===== config.mk =====
export PLATFORM = asap7
export DESIGN_NAME = i2s_dac_tx
export DESIGN_NICKNAME = d
export VERILOG_FILES = /design/src/rtl/audio_pkg.sv /design/src/rtl/sync_fifo.sv /design/src/rtl/i2s_dac_tx.sv
export SDC_FILE = /design/constraint.sdc
export NUM_CORES = 1
export LEC_CHECK = 0
export BUFFER_PORTS_ARGS = -buffer_cell BUFx2_ASAP7_75t_R
export CORE_MARGIN = 1
export CORE_UTILIZATION = 65
export CORNER = TC
export DETAILED_ROUTE_END_ITERATION = 8
export PLACE_DENSITY = 0.95
export SETUP_SLACK_MARGIN = 50.0
export SLEW_MARGIN = 25
export SYNTH_ARGS = -nofsm -noshare
export SYNTH_HDL_FRONTEND = slang
export SYNTH_SLANG_ARGS = --single-unit

===== constraint.sdc =====
# times in ps, capacitances in fF
create_clock -name CLK -period 840 [get_ports CLK]
set_input_delay 126 -clock CLK [delete_from_list [all_inputs] [get_ports CLK]]
set_output_delay 126 -clock CLK [all_outputs]
set_load 2 [all_outputs]

===== src/rtl/audio_pkg.sv =====
// Shared audio types and constants for the AudVid audio output path.
package audio_pkg;

    localparam int SAMPLE_WIDTH_DEF = 16;
    localparam int UNDERRUN_CNT_W   = 16;

    typedef enum logic {
        IDLE = 1'b0,
        RUN  = 1'b1
    } i2s_state_t;

    typedef struct packed {
        logic [SAMPLE_WIDTH_DEF-1:0] left;
        logic [SAMPLE_WIDTH_DEF-1:0] right;
    } stereo_frame_t;

endpackage


===== src/rtl/sync_fifo.sv =====
// Single-clock FIFO with a registered occupancy count; DEPTH must be a power of two.
module sync_fifo #(
    parameter int DEPTH = 4,
    parameter int WIDTH = 32
) (
    input  logic                         i_clk,
    input  logic                         i_reset,
    input  logic                         i_push,
    input  logic [WIDTH-1:0]             i_wdata,
    input  logic                         i_pop,
    output logic [WIDTH-1:0]             o_rdata,
    output logic                         o_full,
    output logic                         o_empty,
    output logic [$clog2(DEPTH+1)-1:0]   o_level
);

    localparam int PW = $clog2(DEPTH);
    localparam int LW = $clog2(DEPTH+1);

    logic [WIDTH-1:0] r_mem [DEPTH];
    logic [PW-1:0]    r_wr_ptr;
    logic [PW-1:0]    r_rd_ptr;
    logic [LW-1:0]    r_level;
    logic             w_push;
    logic             w_pop;

    assign w_push = i_push && !o_full;
    assign w_pop  = i_pop && !o_empty;

    // NOTE: sequential state uses non-blocking assignments so every register samples pre-edge values.
    always_ff @(posedge i_clk) begin
        if (i_reset) begin
            r_wr_ptr <= '0;
            r_rd_ptr <= '0;
            r_level  <= '0;
        end else begin
            if (w_push) r_wr_ptr <= r_wr_ptr + 1'b1;
            if (w_pop)  r_rd_ptr <= r_rd_ptr + 1'b1;
            case ({w_push, w_pop})
                2'b10:   r_level <= r_level + 1'b1;
                2'b01:   r_level <= r_level - 1'b1;
                default: r_level <= r_level;
            endcase
        end
    end

    // NOTE: storage is deliberately not reset; pointers and level define which entries are valid.
    always_ff @(posedge i_clk) begin
        if (w_push) r_mem[r_wr_ptr] <= i_wdata;
    end

    assign o_rdata = r_mem[r_rd_ptr];
    assign o_full  = (r_level == LW'(DEPTH));
    assign o_empty = (r_level == '0);
    assign o_level = r_level;

endmodule


===== src/rtl/i2s_dac_tx.sv =====
// Philips I2S transmitter: buffers stereo frames and shifts them MSB-first to the DAC pins.
module i2s_dac_tx
    import audio_pkg::*;
#(
    parameter int SAMPLE_WIDTH = SAMPLE_WIDTH_DEF,
    parameter int CLK_DIV      = 35,
    parameter int FIFO_DEPTH   = 4
) (
    input  logic                               CLK,
    input  logic                               Reset,
    input  logic                               enable,
    input  logic                               sample_valid,
    output logic                               sample_ready,
    input  logic [SAMPLE_WIDTH-1:0]            sample_left,
    input  logic [SAMPLE_WIDTH-1:0]            sample_right,
    output logic                               DAC_I2S_CLK,
    output logic                               DAC_I2S_WS,
    output logic                               DAC_I2S_DATA,
    output logic [$clog2(FIFO_DEPTH+1)-1:0]    fifo_level,
    output logic                               underrun,
    output logic [UNDERRUN_CNT_W-1:0]          underrun_count
);

    localparam int FW = 2 * SAMPLE_WIDTH;
    localparam int BW = $clog2(FW);
    localparam int DW = (CLK_DIV > 1) ? $clog2(CLK_DIV) : 1;

    i2s_state_t              r_state;
    i2s_state_t              w_state_next;
    logic [DW-1:0]           r_div;
    logic [BW-1:0]           r_bit;
    logic [FW-1:0]           r_shift;
    logic                    r_bclk;
    logic                    r_ws;
    logic                    r_data;
    logic                    r_underrun;
    logic [UNDERRUN_CNT_W-1:0] r_underrun_count;

    logic                    w_div_tc;
    logic                    w_fall;
    logic [BW-1:0]           w_bit_next;
    logic                    w_load;
    logic                    w_fifo_full;
    logic                    w_fifo_empty;
    logic [FW-1:0]           w_fifo_rdata;
    logic [FW-1:0]           w_frame;

    sync_fifo #(
        .DEPTH (FIFO_DEPTH),
        .WIDTH (FW)
    ) u_fifo (
        .i_clk   (CLK),
        .i_reset (Reset),
        .i_push  (sample_valid && sample_ready),
        .i_wdata ({sample_left, sample_right}),
        .i_pop   (w_load),
        .o_rdata (w_fifo_rdata),
        .o_full  (w_fifo_full),
        .o_empty (w_fifo_empty),
        .o_level (fifo_level)
    );

    assign w_div_tc   = (r_div == DW'(CLK_DIV - 1));
    assign w_fall     = (r_state == RUN) && enable && w_div_tc && r_bclk;
    assign w_bit_next = (r_bit == BW'(FW - 1)) ? '0 : r_bit + 1'b1;
    assign w_load     = ((r_state == IDLE) && enable) || (w_fall && (w_bit_next == '0));
    assign w_frame    = w_fifo_empty ? '0 : w_fifo_rdata;

    // NOTE: the next state gets a default before the case so no path can infer a latch.
    always_comb begin
        w_state_next = r_state;
        case (r_state)
            IDLE:    if (enable)  w_state_next = RUN;
            RUN:     if (!enable) w_state_next = IDLE;
            default: w_state_next = IDLE;
        endcase
    end

    always_ff @(posedge CLK) begin
        if (Reset) r_state <= IDLE;
        else       r_state <= w_state_next;
    end

    always_ff @(posedge CLK) begin
        if (Reset) begin
            r_div            <= '0;
            r_bit            <= '0;
            r_shift          <= '0;
            r_bclk           <= 1'b0;
            r_ws             <= 1'b0;
            r_data           <= 1'b0;
            r_underrun       <= 1'b0;
            r_underrun_count <= '0;
        end else begin
            r_underrun <= 1'b0;
            if (w_load && w_fifo_empty) begin
                r_underrun <= 1'b1;
                if (r_underrun_count != '1) r_underrun_count <= r_underrun_count + 1'b1;
            end

            if ((r_state == IDLE) || !enable) begin
                // Entering RUN starts from the same zeroed pins/counters as leaving it.
                r_div  <= '0;
                r_bit  <= '0;
                r_bclk <= 1'b0;
                r_ws   <= 1'b0;
                r_data <= 1'b0;
            end else if (w_div_tc) begin
                r_div  <= '0;
                r_bclk <= ~r_bclk;
                if (r_bclk) begin
                    r_bit <= w_bit_next;
                    r_ws  <= (w_bit_next >= BW'(SAMPLE_WIDTH - 1)) && (w_bit_next <= BW'(FW - 2));
                end
            end else begin
                r_div <= r_div + 1'b1;
            end

            if (w_load) begin
                r_data  <= w_frame[FW-1];
                r_shift <= {w_frame[FW-2:0], 1'b0};
            end else if (w_fall) begin
                r_data  <= r_shift[FW-1];
                r_shift <= {r_shift[FW-2:0], 1'b0};
            end
        end
    end

    assign sample_ready   = !w_fifo_full;
    assign DAC_I2S_CLK    = r_bclk;
    assign DAC_I2S_WS     = r_ws;
    assign DAC_I2S_DATA   = r_data;
    assign underrun       = r_underrun;
    assign underrun_count = r_underrun_count;

endmodule


==> Yosys cells after proc, flatten, opt, wreduce, memory -nomap -nowiden <==
Memory sizes are Yosys's and may differ from the RTL's. A register that Yosys moved wholly into a read port is not among the register bits.
Index checks and enable logic that the tools add are counted.
{ "classes": {"n_eq_ne": 6, "n_addsub": 7, "reduce_logical": 24, "bitwise": 2, "mul": 0, "n_lt_le_gt_ge": 2, "shifts": 0, "n_mux": 14, "div": 0} }
{ "op_table": {"columns": ["cell", "n"], "rows": [
  ["two-way mux 32 bit", 3],
  ["adder 16 x 1 -> 16 bit, second input constant", 1],
  ["inequality test 16 bit, second input constant", 1],
  ["logical AND 1 bit", 10],
  ["two-way mux 1 bit", 7],
  ["adder 6 x 1 -> 6 bit, second input constant", 1],
  ["equality test 6 bit, second input constant", 1],
  ["case mux 3 bit (2 select lines)", 1],
  ["adder 5 x 1 -> 5 bit, second input constant", 1],
  ["equality test 5 bit, second input constant", 1],
  ["greater-or-equal comparator 5 x 4 -> 1 bit, second input constant", 1],
  ["less-or-equal comparator 5 bit, second input constant", 1],
  ["zero test 5 bit", 1],
  ["two-way mux 5 bit", 1],
  ["adder 2 x 1 -> 2 bit, second input constant", 2],
  ["two-way mux 2 bit", 2],
  ["AND reduction 2 bit", 2],
  ["nonzero test 2 bit", 2],
  ["adder 3 x 1 -> 3 bit, second input constant", 1],
  ["equality test 3 bit, second input constant", 1],
  ["zero test 1 bit", 3],
  ["zero test 3 bit", 1],
  ["nonzero test 3 bit", 1],
  ["OR reduction 3 bit", 1],
  ["6 further kinds", 8]
]} }
{ "totals": {"ramBits": 128, "latch_bits": 0, "romBits": 0, "in_bits": 36, "memories": 1, "out_inout_bits": 24, "elab_cells": 68, "ff_bits": 70} }
{ "mem_list": {"columns": ["memory", "words", "width", "rd", "rd_ports_with_merged_regs", "write_ports", "line", "source"], "rows": [
  ["u_fifo.r_mem", 4, 32, 1, 1, 1, "sync_fifo.sv:20", "logic [WIDTH-1:0] r_mem [DEPTH];"]
]} }

==> Logic depth before layout (Yosys ltp) <==
Gate-level depths: netlist of run 1.
{ "depth": {"ltp_word": 8, "depth_mapped": 9, "ltp_nobuf": 6} }

==> By module <==
A second synthesis of run 1 with hierarchy kept.
{ "unflattened": {"hier_cells": 1091, "hier_area_um2": 137.227} }
{ "modules_own_cells": {"columns": ["mod", "seq_area_each_um2", "instances", "cells_per_inst", "area_per_inst_um2"], "rows": [
  ["sync_fifo", 39.949, 1, 751, 92.962],
  ["i2s_dac_tx", 18.371, 1, 340, 44.265]
]} }

==> Least setup slack after synthesis of run 1 <==
No wires, ideal clock.
{ "synth_timing": {"path_type": "input -> register", "startpoint": "in enable", "endpoint": "reg u_fifo.r_level[2] (netlist: u_fifo.o_level[2])", "path_stages": 8, "t_arrival_ps": 338.5, "setup_time_ps": 21.3, "setup_slack_ps": 480.2, "path_buffers": 2, "t_required_ps": 818.7, "path_cell_list": "BUFx2 -> INVx1 -> NOR3x1 -> AO32x1 -> BUFx3 -> OR3x1 -> AO221x1 -> AOI21x1"} }
{ "synth_between": {"elab_chain_cells": 8, "elab_cells_between_ends": 11, "cone_classes": "2 x eq/ne; 1 x mux; 8 x reduce/logical"} }
{ "synth_rtl": {"columns": ["element", "line", "source"], "rows": [
  ["from (decl)", "i2s_dac_tx.sv:11", "input logic enable,"],
  ["logical AND 1 bit (3 in a row)", "i2s_dac_tx.sv:64", "assign w_fall = (r_state == RUN) && enable && w_div_tc && r_bclk;"],
  ["logical AND 1 bit", "i2s_dac_tx.sv:66", "assign w_load = ((r_state == IDLE) && enable) || (w_fall && (w_bit_next == '0));"],
  ["logical OR 1 bit *", "i2s_dac_tx.sv:66", null],
  ["logical AND 1 bit *", "sync_fifo.sv:28", "assign w_pop = i_pop && !o_empty;"],
  ["equality test 2 x 1 -> 1 bit / equality test 2 bit (equally long branches)", "sync_fifo.sv:39", "case ({w_push, w_pop})"],
  ["case mux 3 bit (2 select lines) / nonzero test 2 bit (equally long branches)", null, null],
  ["to (signal assigned)", "sync_fifo.sv:40", "2'b10: r_level <= r_level + 1'b1;"],
  ["to (signal assigned)", "sync_fifo.sv:41", "2'b01: r_level <= r_level - 1'b1;"],
  ["to (signal assigned)", "sync_fifo.sv:42", "default: r_level <= r_level;"],
  ["to (decl)", "sync_fifo.sv:23", "logic [LW-1:0] r_level;"]
]} }
Every way passes the cells marked *; elsewhere a longest branch is shown, timed or not.
A chain may end at the register's enable or synchronous reset.

==> qor.yml, run 1 <==
clock_tree:
  clock_latency_ps: 93
  numClockSinks: 200
  h-tree-depth: 4
  cts_buf_count: 17
  clock_tree_from_tritoncts: "built"
  postCtsSetupBuffers: 0
  cts-root-buf: "BUFx4"
  hold_buffers: 0
  cts_buffer_depth: 2
  clkTransAtPathRegs_ps: 20
  cts_resized: 0
min_path:
  holdCritPathClass: "in -> reg"
  min_delay_path_depth: 2
  holdCritStartpoint: "sample_left[12]"
detailed_routing:
  number_of_remaining_drc_errors: 0
  total_number_of_vias: 8495
  finalWirelength_um: 2200
  vias_per_cell: 7.39
  detail_route.iter0.violations: 246
  wire_per_inst_um: 1.92
  first_pass_iters: 4
  final_antenna_net_count: 0
timing:
  whs_ps: 57.6
  worstMarginPinSlew_ps: 230
  setup_tns_after_final_layout_ps: 0
  timing.slew.headroom_pct: 28.1
  min_period_ps: 447
  achievable-frequency_ghz: 2.24
  fin_worst_skew_ps: 13.0
  timing.final.setup_violations: 0
  finalMaxSlewViolations: 0
  period_share_pct: 53.2
  grt_setup_unrepaired: "false"
  final_hold_fails: 0
layout:
  drive_above_1_share_pct: 23.4
  final_net_count: 1068
  number_of_antenna_diodes: 0
  nFillCells: 866
  areaGrowthSynthToFinish_pct: 6.79
  final_cell_count_no_fill: 1149
floorplan:
  core.rowCount: 52
  die-height_um: 16.3
  initial_utilization_pct: 66.3
  die_area_um2: 265
  core_area_um2: 200
  floorplan.io_pins: 60
  chipWidth_um: 16.3
yosys:
  net_count_synth: 1056
  synth.yosys.seq_area_share_pct: 43.9
  post_synth_inst_count: 1020
  yosysWarningCount: 1
  syn-mean-instance-area_um2: 0.130
  ys_ff_latch: 200
  ys_async_rst_share_pct: 0
  yosys.cell_types.count: 41
  synth_top_flop_cell: "DFFHQNx1"
  mappedNetlistArea_um2: 133
worst_setup_path:
  slowest_stage: "DFFHQNx1"
  critPathCaptureType: "flip-flop"
  crit_fanout: 33
  critical-path-max-stage-delay_ps: 142
  worstSetupStartpointType: "flip-flop"
  crit_arrival_ps: 521
  setup.worst_path.end: "r_shift[18]"
  worst-setup-path-type: "reg -> reg"
  crit_chain: "INVx1 > OA211x2 > NOR2x1 > OA22x2 > AOI21x1"
  r2r_setup_slack_ps: 393
  critical_path_required_ps: 913
  reg2reg_depth: 5
  regToRegEndpoint: "r_shift[18]"
pwr:
  power.clock.fraction_pct: 27.7
  seq_power_share_pct: 49.4
  combinationalPowerShare_pct: 22.9
  power.switching_w: 0.000261
  power_leakage_nw: 116
  max-vdd-ir-drop_v: 0.00232
  power.share.switching_pct: 28.1
  internal_power_w: 0.000668
  powerDensity_mw_per_mm2: 6550
run:
  max_cap_violations: 0
placed_design:
  port_buffers: 59
  hpwl_um: 1320
  globalplace.congestion: 0.550
  dp.cells: 1117
global_routing:
  globalRouteTotalUtil_pct: 10.3
  gr-total-overflow: 0
  grt_first_pass_wirelength_um: 3640
  maximum_number_of_pins_on_one_net_before_global_route_repair: 66
  first_global_vias: 7999
status:
  status: "completed"
placed cells by master, fill, tap and decap left out, drive strengths merged, types with 2 or more instances in the layout:
| cell | Yosys | layout |
|---|---|---|
| AND2 | 15 | 15 |
| AND3 | 25 | 25 |
| AND4 | 3 | 3 |
| AND5 | 2 | 2 |
| AO21 | 163 | 163 |
| AO221 | 2 | 2 |
| AOI21 | 33 | 33 |
| BUF | 72 | 88 |
| CKINVDC | 0 | 2 |
| DFFHQN | 200 | 200 |
| INV | 99 | 106 |
| NAND2 | 75 | 75 |
| NAND3 | 2 | 2 |
| NOR2 | 165 | 165 |
| NOR3 | 3 | 3 |
| OA21 | 5 | 5 |
| OA211 | 70 | 70 |
| OA22 | 30 | 30 |
| OAI21 | 6 | 6 |
| OAI22 | 2 | 2 |
| OR2 | 11 | 11 |
| OR3 | 15 | 15 |
| OR4 | 4 | 4 |
| OR5 | 2 | 2 |
| XNOR2 | 9 | 9 |
| XOR2 | 3 | 3 |
stage by stage:
| step | instance area, µm² | utilization [%] | power (W) | setup slack [ps] |
|---|---|---|---|---|
| floorplan | 133 | - | 0.000658 | 480 |
| global placement | 135 | 67.4 | 0.000674 | 393 |
| detailed placement | 135 | 67.4 | 0.000679 | 392 |
| CTS | 142 | 70.8 | 0.000930 | 396 |
| global route | 142 | 70.8 | 0.000953 | 379 |
| finish | 142 | 70.8 | 0.000929 | 393 |
flip-flops by register name, summed over array words and instances (netlist names), named ones only:
register,flops
r_div,6
DAC_I2S_WS,1
r_bit,5
underrun_count,16
r_state,1
u_fifo.r_mem,128
DAC_I2S_DATA,1
DAC_I2S_CLK,1
u_fifo.r_wr_ptr,2
u_fifo.r_rd_ptr,2
r_shift,31
underrun,1
u_fifo.o_level,3
layer usage:
layer | vias to the layer above | GRT usage (%) | wire, µm
M1 | 3417 | - | -
M2 | 4555 | 23.1 | 826
M3 | 473 | 21.8 | 1120
M4 | 50 | 2.86 | 212
M5 | 0 | 1.98 | 43
M6 | 0 | 0 | 0
M7 | - | 0 | 0
worst min-delay path by stage:
stage                     endpoint  slack (ps)
2_1_floorplan    underrun_count[8]          56
3_3_place_gp     underrun_count[8]          59
3_5_place_dp     underrun_count[8]          59
4_1_cts          underrun_count[8]          60
5_1_grt        u_fifo.r_mem[2][28]          55
6_report       u_fifo.r_mem[2][28]          58
area by class of cell:
type | count | area, µm² | area share (%)
multi-input combinational | 649 | 64.4 | 45.4
sequential | 200 | 58.3 | 41.2
clock buffer | 23 | 5.44 | 3.84
timing repair buffer | 65 | 4.83 | 3.40
inverter | 99 | 4.34 | 3.06
tap | 104 | 3.03 | 2.14
clock inverter | 9 | 1.44 | 1.02
cell families after synthesis:
family	share of synthesized area, %
simple gates	22.0
buf+inv	7.61
xor+xnor	1.48
compound gates	25.0
flops	43.9
worst max-delay path: cells and delay by family (launching register included):
family,cells,cell delay (ps)
DFF,1,142
and+or+nand+nor,1,14
buffers and inverters,1,136
AOI/OAI and AO/OA,3,127
power by group through the flow:
stage,sequential (W),combinational (W),clock (W)
floorplan,0.000461,0.000197,0
global placement,0.000468,0.000206,0
detailed placement,0.000469,0.000210,0
CTS,0.000459,0.000213,0.000258
global route,0.000463,0.000224,0.000265
finish,0.000459,0.000213,0.000257
cells in the mapped netlist, types with 2 or more instances:
cell type / count / area (µm²)
AO221x1: 2 / 0.292
NOR2x1: 165 / 14.4
AND3x1: 25 / 2.19
DFFHQNx1: 200 / 58.3
BUFx2: 55 / 4.01
XNOR2x1: 3 / 0.525
OR5x1: 2 / 0.233
AND4x1: 2 / 0.204
NOR3x1: 3 / 0.481
NAND2x1: 75 / 6.56
OAI22x1: 2 / 0.292
XOR2x2: 3 / 0.481
AO21x1: 163 / 14.3
OA21x2: 5 / 0.510
BUFx3: 9 / 0.787
OR3x1: 14 / 1.22
OAI21x1: 6 / 0.700
OR4x1: 3 / 0.306
INVx1: 98 / 4.29
OR2x2: 10 / 0.875
BUFx4f: 7 / 0.816
AND2x2: 13 / 1.14
AND2x4: 2 / 0.292
OA22x2: 30 / 4.37
AOI21x1: 33 / 3.85
XNOR2x2: 6 / 0.962
OA211x2: 70 / 8.16
(Power assumes the default switching activity.)
==> inputs of run 2 (changes only) <==
- CORE_UTILIZATION: 65 -> 61
- PLACE_DENSITY: 0.95 -> 0.92
- clock period: 840 -> 430 ps (I/O delays scaled with it)
==> run 2 against run 1 <==
Against the previous run: worst hold slack got worse by 55 ps; routed wire length decreased by 4.1%; clock power increased by 75%; register-to-register slack got worse by 300 ps; sequential power increased by 94%; non-clock buffer count increased by 21; fmax increased by 33%; critical path depth increased by 2; setup slack got worse by 300 ps; clock skew decreased by 6.0 ps; die area increased by 5.7%; critical path type unchanged; largest cell class unchanged; highest routed layer unchanged.
==> qor.yml, run 2 (synthesized netlist as in run 1, its figures left out) <==
status:
  status: "completed"
pwr:
  power.switching_w: 0.000505
  power_leakage_nw: 117
  internal_power_w: 0.00126
  combinationalPowerShare_pct: 24.0
  max-vdd-ir-drop_v: 0.00391
  seq_power_share_pct: 50.5
  powerDensity_mw_per_mm2: 12300
  total_power_w: 0.00176
  power.share.switching_pct: 28.7
  power.clock.fraction_pct: 25.5
min_path:
  holdCritPathClass: "in -> reg"
detailed_routing:
  first_pass_iters: 4
  detail_route.iter0.violations: 221
  wl_m4_um: 188
  final_antenna_net_count: 0
  wl_m2_um: 835
  number_of_remaining_drc_errors: 0
  vias_per_cell: 7.21
  wire_per_inst_um: 1.80
  m3WireLength_um: 1040
  total_number_of_vias: 8468
  finalWirelength_um: 2110
placed_design:
  port_buffers: 59
  hpwl_um: 1340
  post_place_worst_slack_ps: 98.3
  globalplace.congestion: 0.549
timing:
  worstMarginPinSlew_ps: 215
  whs_ps: 2.97
  period_share_pct: 78.1
  final_hold_fails: 0
  timing.final.ws_setup_ps: 94.4
  achievable-frequency_ghz: 2.98
  timing.final.setup_violations: 0
  setup_tns_after_final_layout_ps: 0
  fin_worst_skew_ps: 6.98
  finalMaxSlewViolations: 0
  grt_setup_unrepaired: "false"
  min_period_ps: 336
  timing.slew.headroom_pct: 32.8
clock_tree:
  cts_buf_count: 17
  postCtsSetupBuffers: 0
  clock_tree_from_tritoncts: "built"
  h-tree-depth: 4
  cts_buffer_depth: 2
  hold_buffers: 6
  cts-root-buf: "BUFx4"
  clock_latency_ps: 88
  cts_resized: 0
  clkTransAtPathRegs_ps: 19
  numClockSinks: 200
layout:
  flip_flop_count_of_the_largest_register_all_copies_and_words_added: 128
  areaGrowthSynthToFinish_pct: 8.00
  layout.cells.most_common: "DFFHQNx1"
  drive_above_1_share_pct: 25.0
  finish.utilization_pct: 67.0
  number_of_antenna_diodes: 0
  mostFrequentLayoutCells: "DFFHQNx1, NOR2x1, AO21x1"
  final_net_count: 1089
  regMostFlops: "u_fifo.r_mem"
global_routing:
  globalRouteTotalUtil_pct: 9.35
  first_global_vias: 7777
  grt_first_pass_wirelength_um: 3530
  gr-total-overflow: 0
  maximum_number_of_pins_on_one_net_before_global_route_repair: 81
worst_setup_path:
  worstSetupStartpointType: "flip-flop"
  worst-setup-path-type: "reg -> reg"
  crit_fanout: 30
  crit_arrival_ps: 416
  critPathCaptureType: "flip-flop"
  critical_path_required_ps: 511
run:
  max_cap_violations: 0
floorplan:
  die-height_um: 16.8
  core_area_um2: 214
  floorplan.io_pins: 60
  die_area_um2: 281
  chipWidth_um: 16.8
  core.rowCount: 54
  initial_utilization_pct: 62.0
==> run 2: changes by cell type in the layout (fill, tap and decap cells not counted), sizes merged <==
cell and change:
CKINVDC +2, BUF +19
==> run 2: power groups by stage <==
stage	Combinational, W	Clock, W	Sequential (W)
detailed placement	0.000417	0	0.000909
finish	0.000422	0.000449	0.000889
global route	0.000447	0.000465	0.000898
CTS	0.000422	0.000451	0.000891
global placement	0.000410	0	0.000908
floorplan	0.000385	0	0.000901
==> run 2: final cells by class <==
class	count	area, µm²
inverter	99	4.34
sequential	200	58.3
clock inverter	11	2.06
multi-input combinational	649	64.4
fill	988	70.7
clock buffer	21	4.43
tap	108	3.15
timing repair buffer	86	6.72
==> run 2: per-layer routing <==
| layer | track usage [%] | part of all wire, % |
|---|---|---|
| M2 | 22.4 | 39 |
| M3 | 18.8 | 49 |
| M4 | 2.17 | 8.9 |
| M5 | 2.30 | 2.2 |
| M6 | 0 | 0 |
| M7 | 0 | 0 |
==> run 2: stage by stage <==
stage	cell area [µm²]	instances
2_1_floorplan	133	1020
3_3_place_gp	136	1130
3_5_place_dp	136	1130
4_1_cts	143	1168
5_1_grt	143	1174
6_report	143	1174
==> run 2: critical path, cell delays in order, from the launching register on <==
cell and delay, ps:
DFFHQNx1 76, INVx2 22, OR3x1 30, AND2x4 29
AND3x1 69, BUFx6f 46, NOR2x1 18, AO21x1 24
==> run 2: worst paths after layout <==
kind | startpoint | end | slack (ps) | depth (start not counted)
setup reg to reg | u_fifo.o_level[0] | u_fifo.r_mem[3][26] | 94 | 7
hold reg to reg | underrun_count[8] | underrun_count[8] | 61 | 1
setup / recovery | u_fifo.o_level[0] | u_fifo.r_mem[3][26] | 94 | 7
hold / removal | sample_left[12] | u_fifo.r_mem[2][28] | 3 | 2
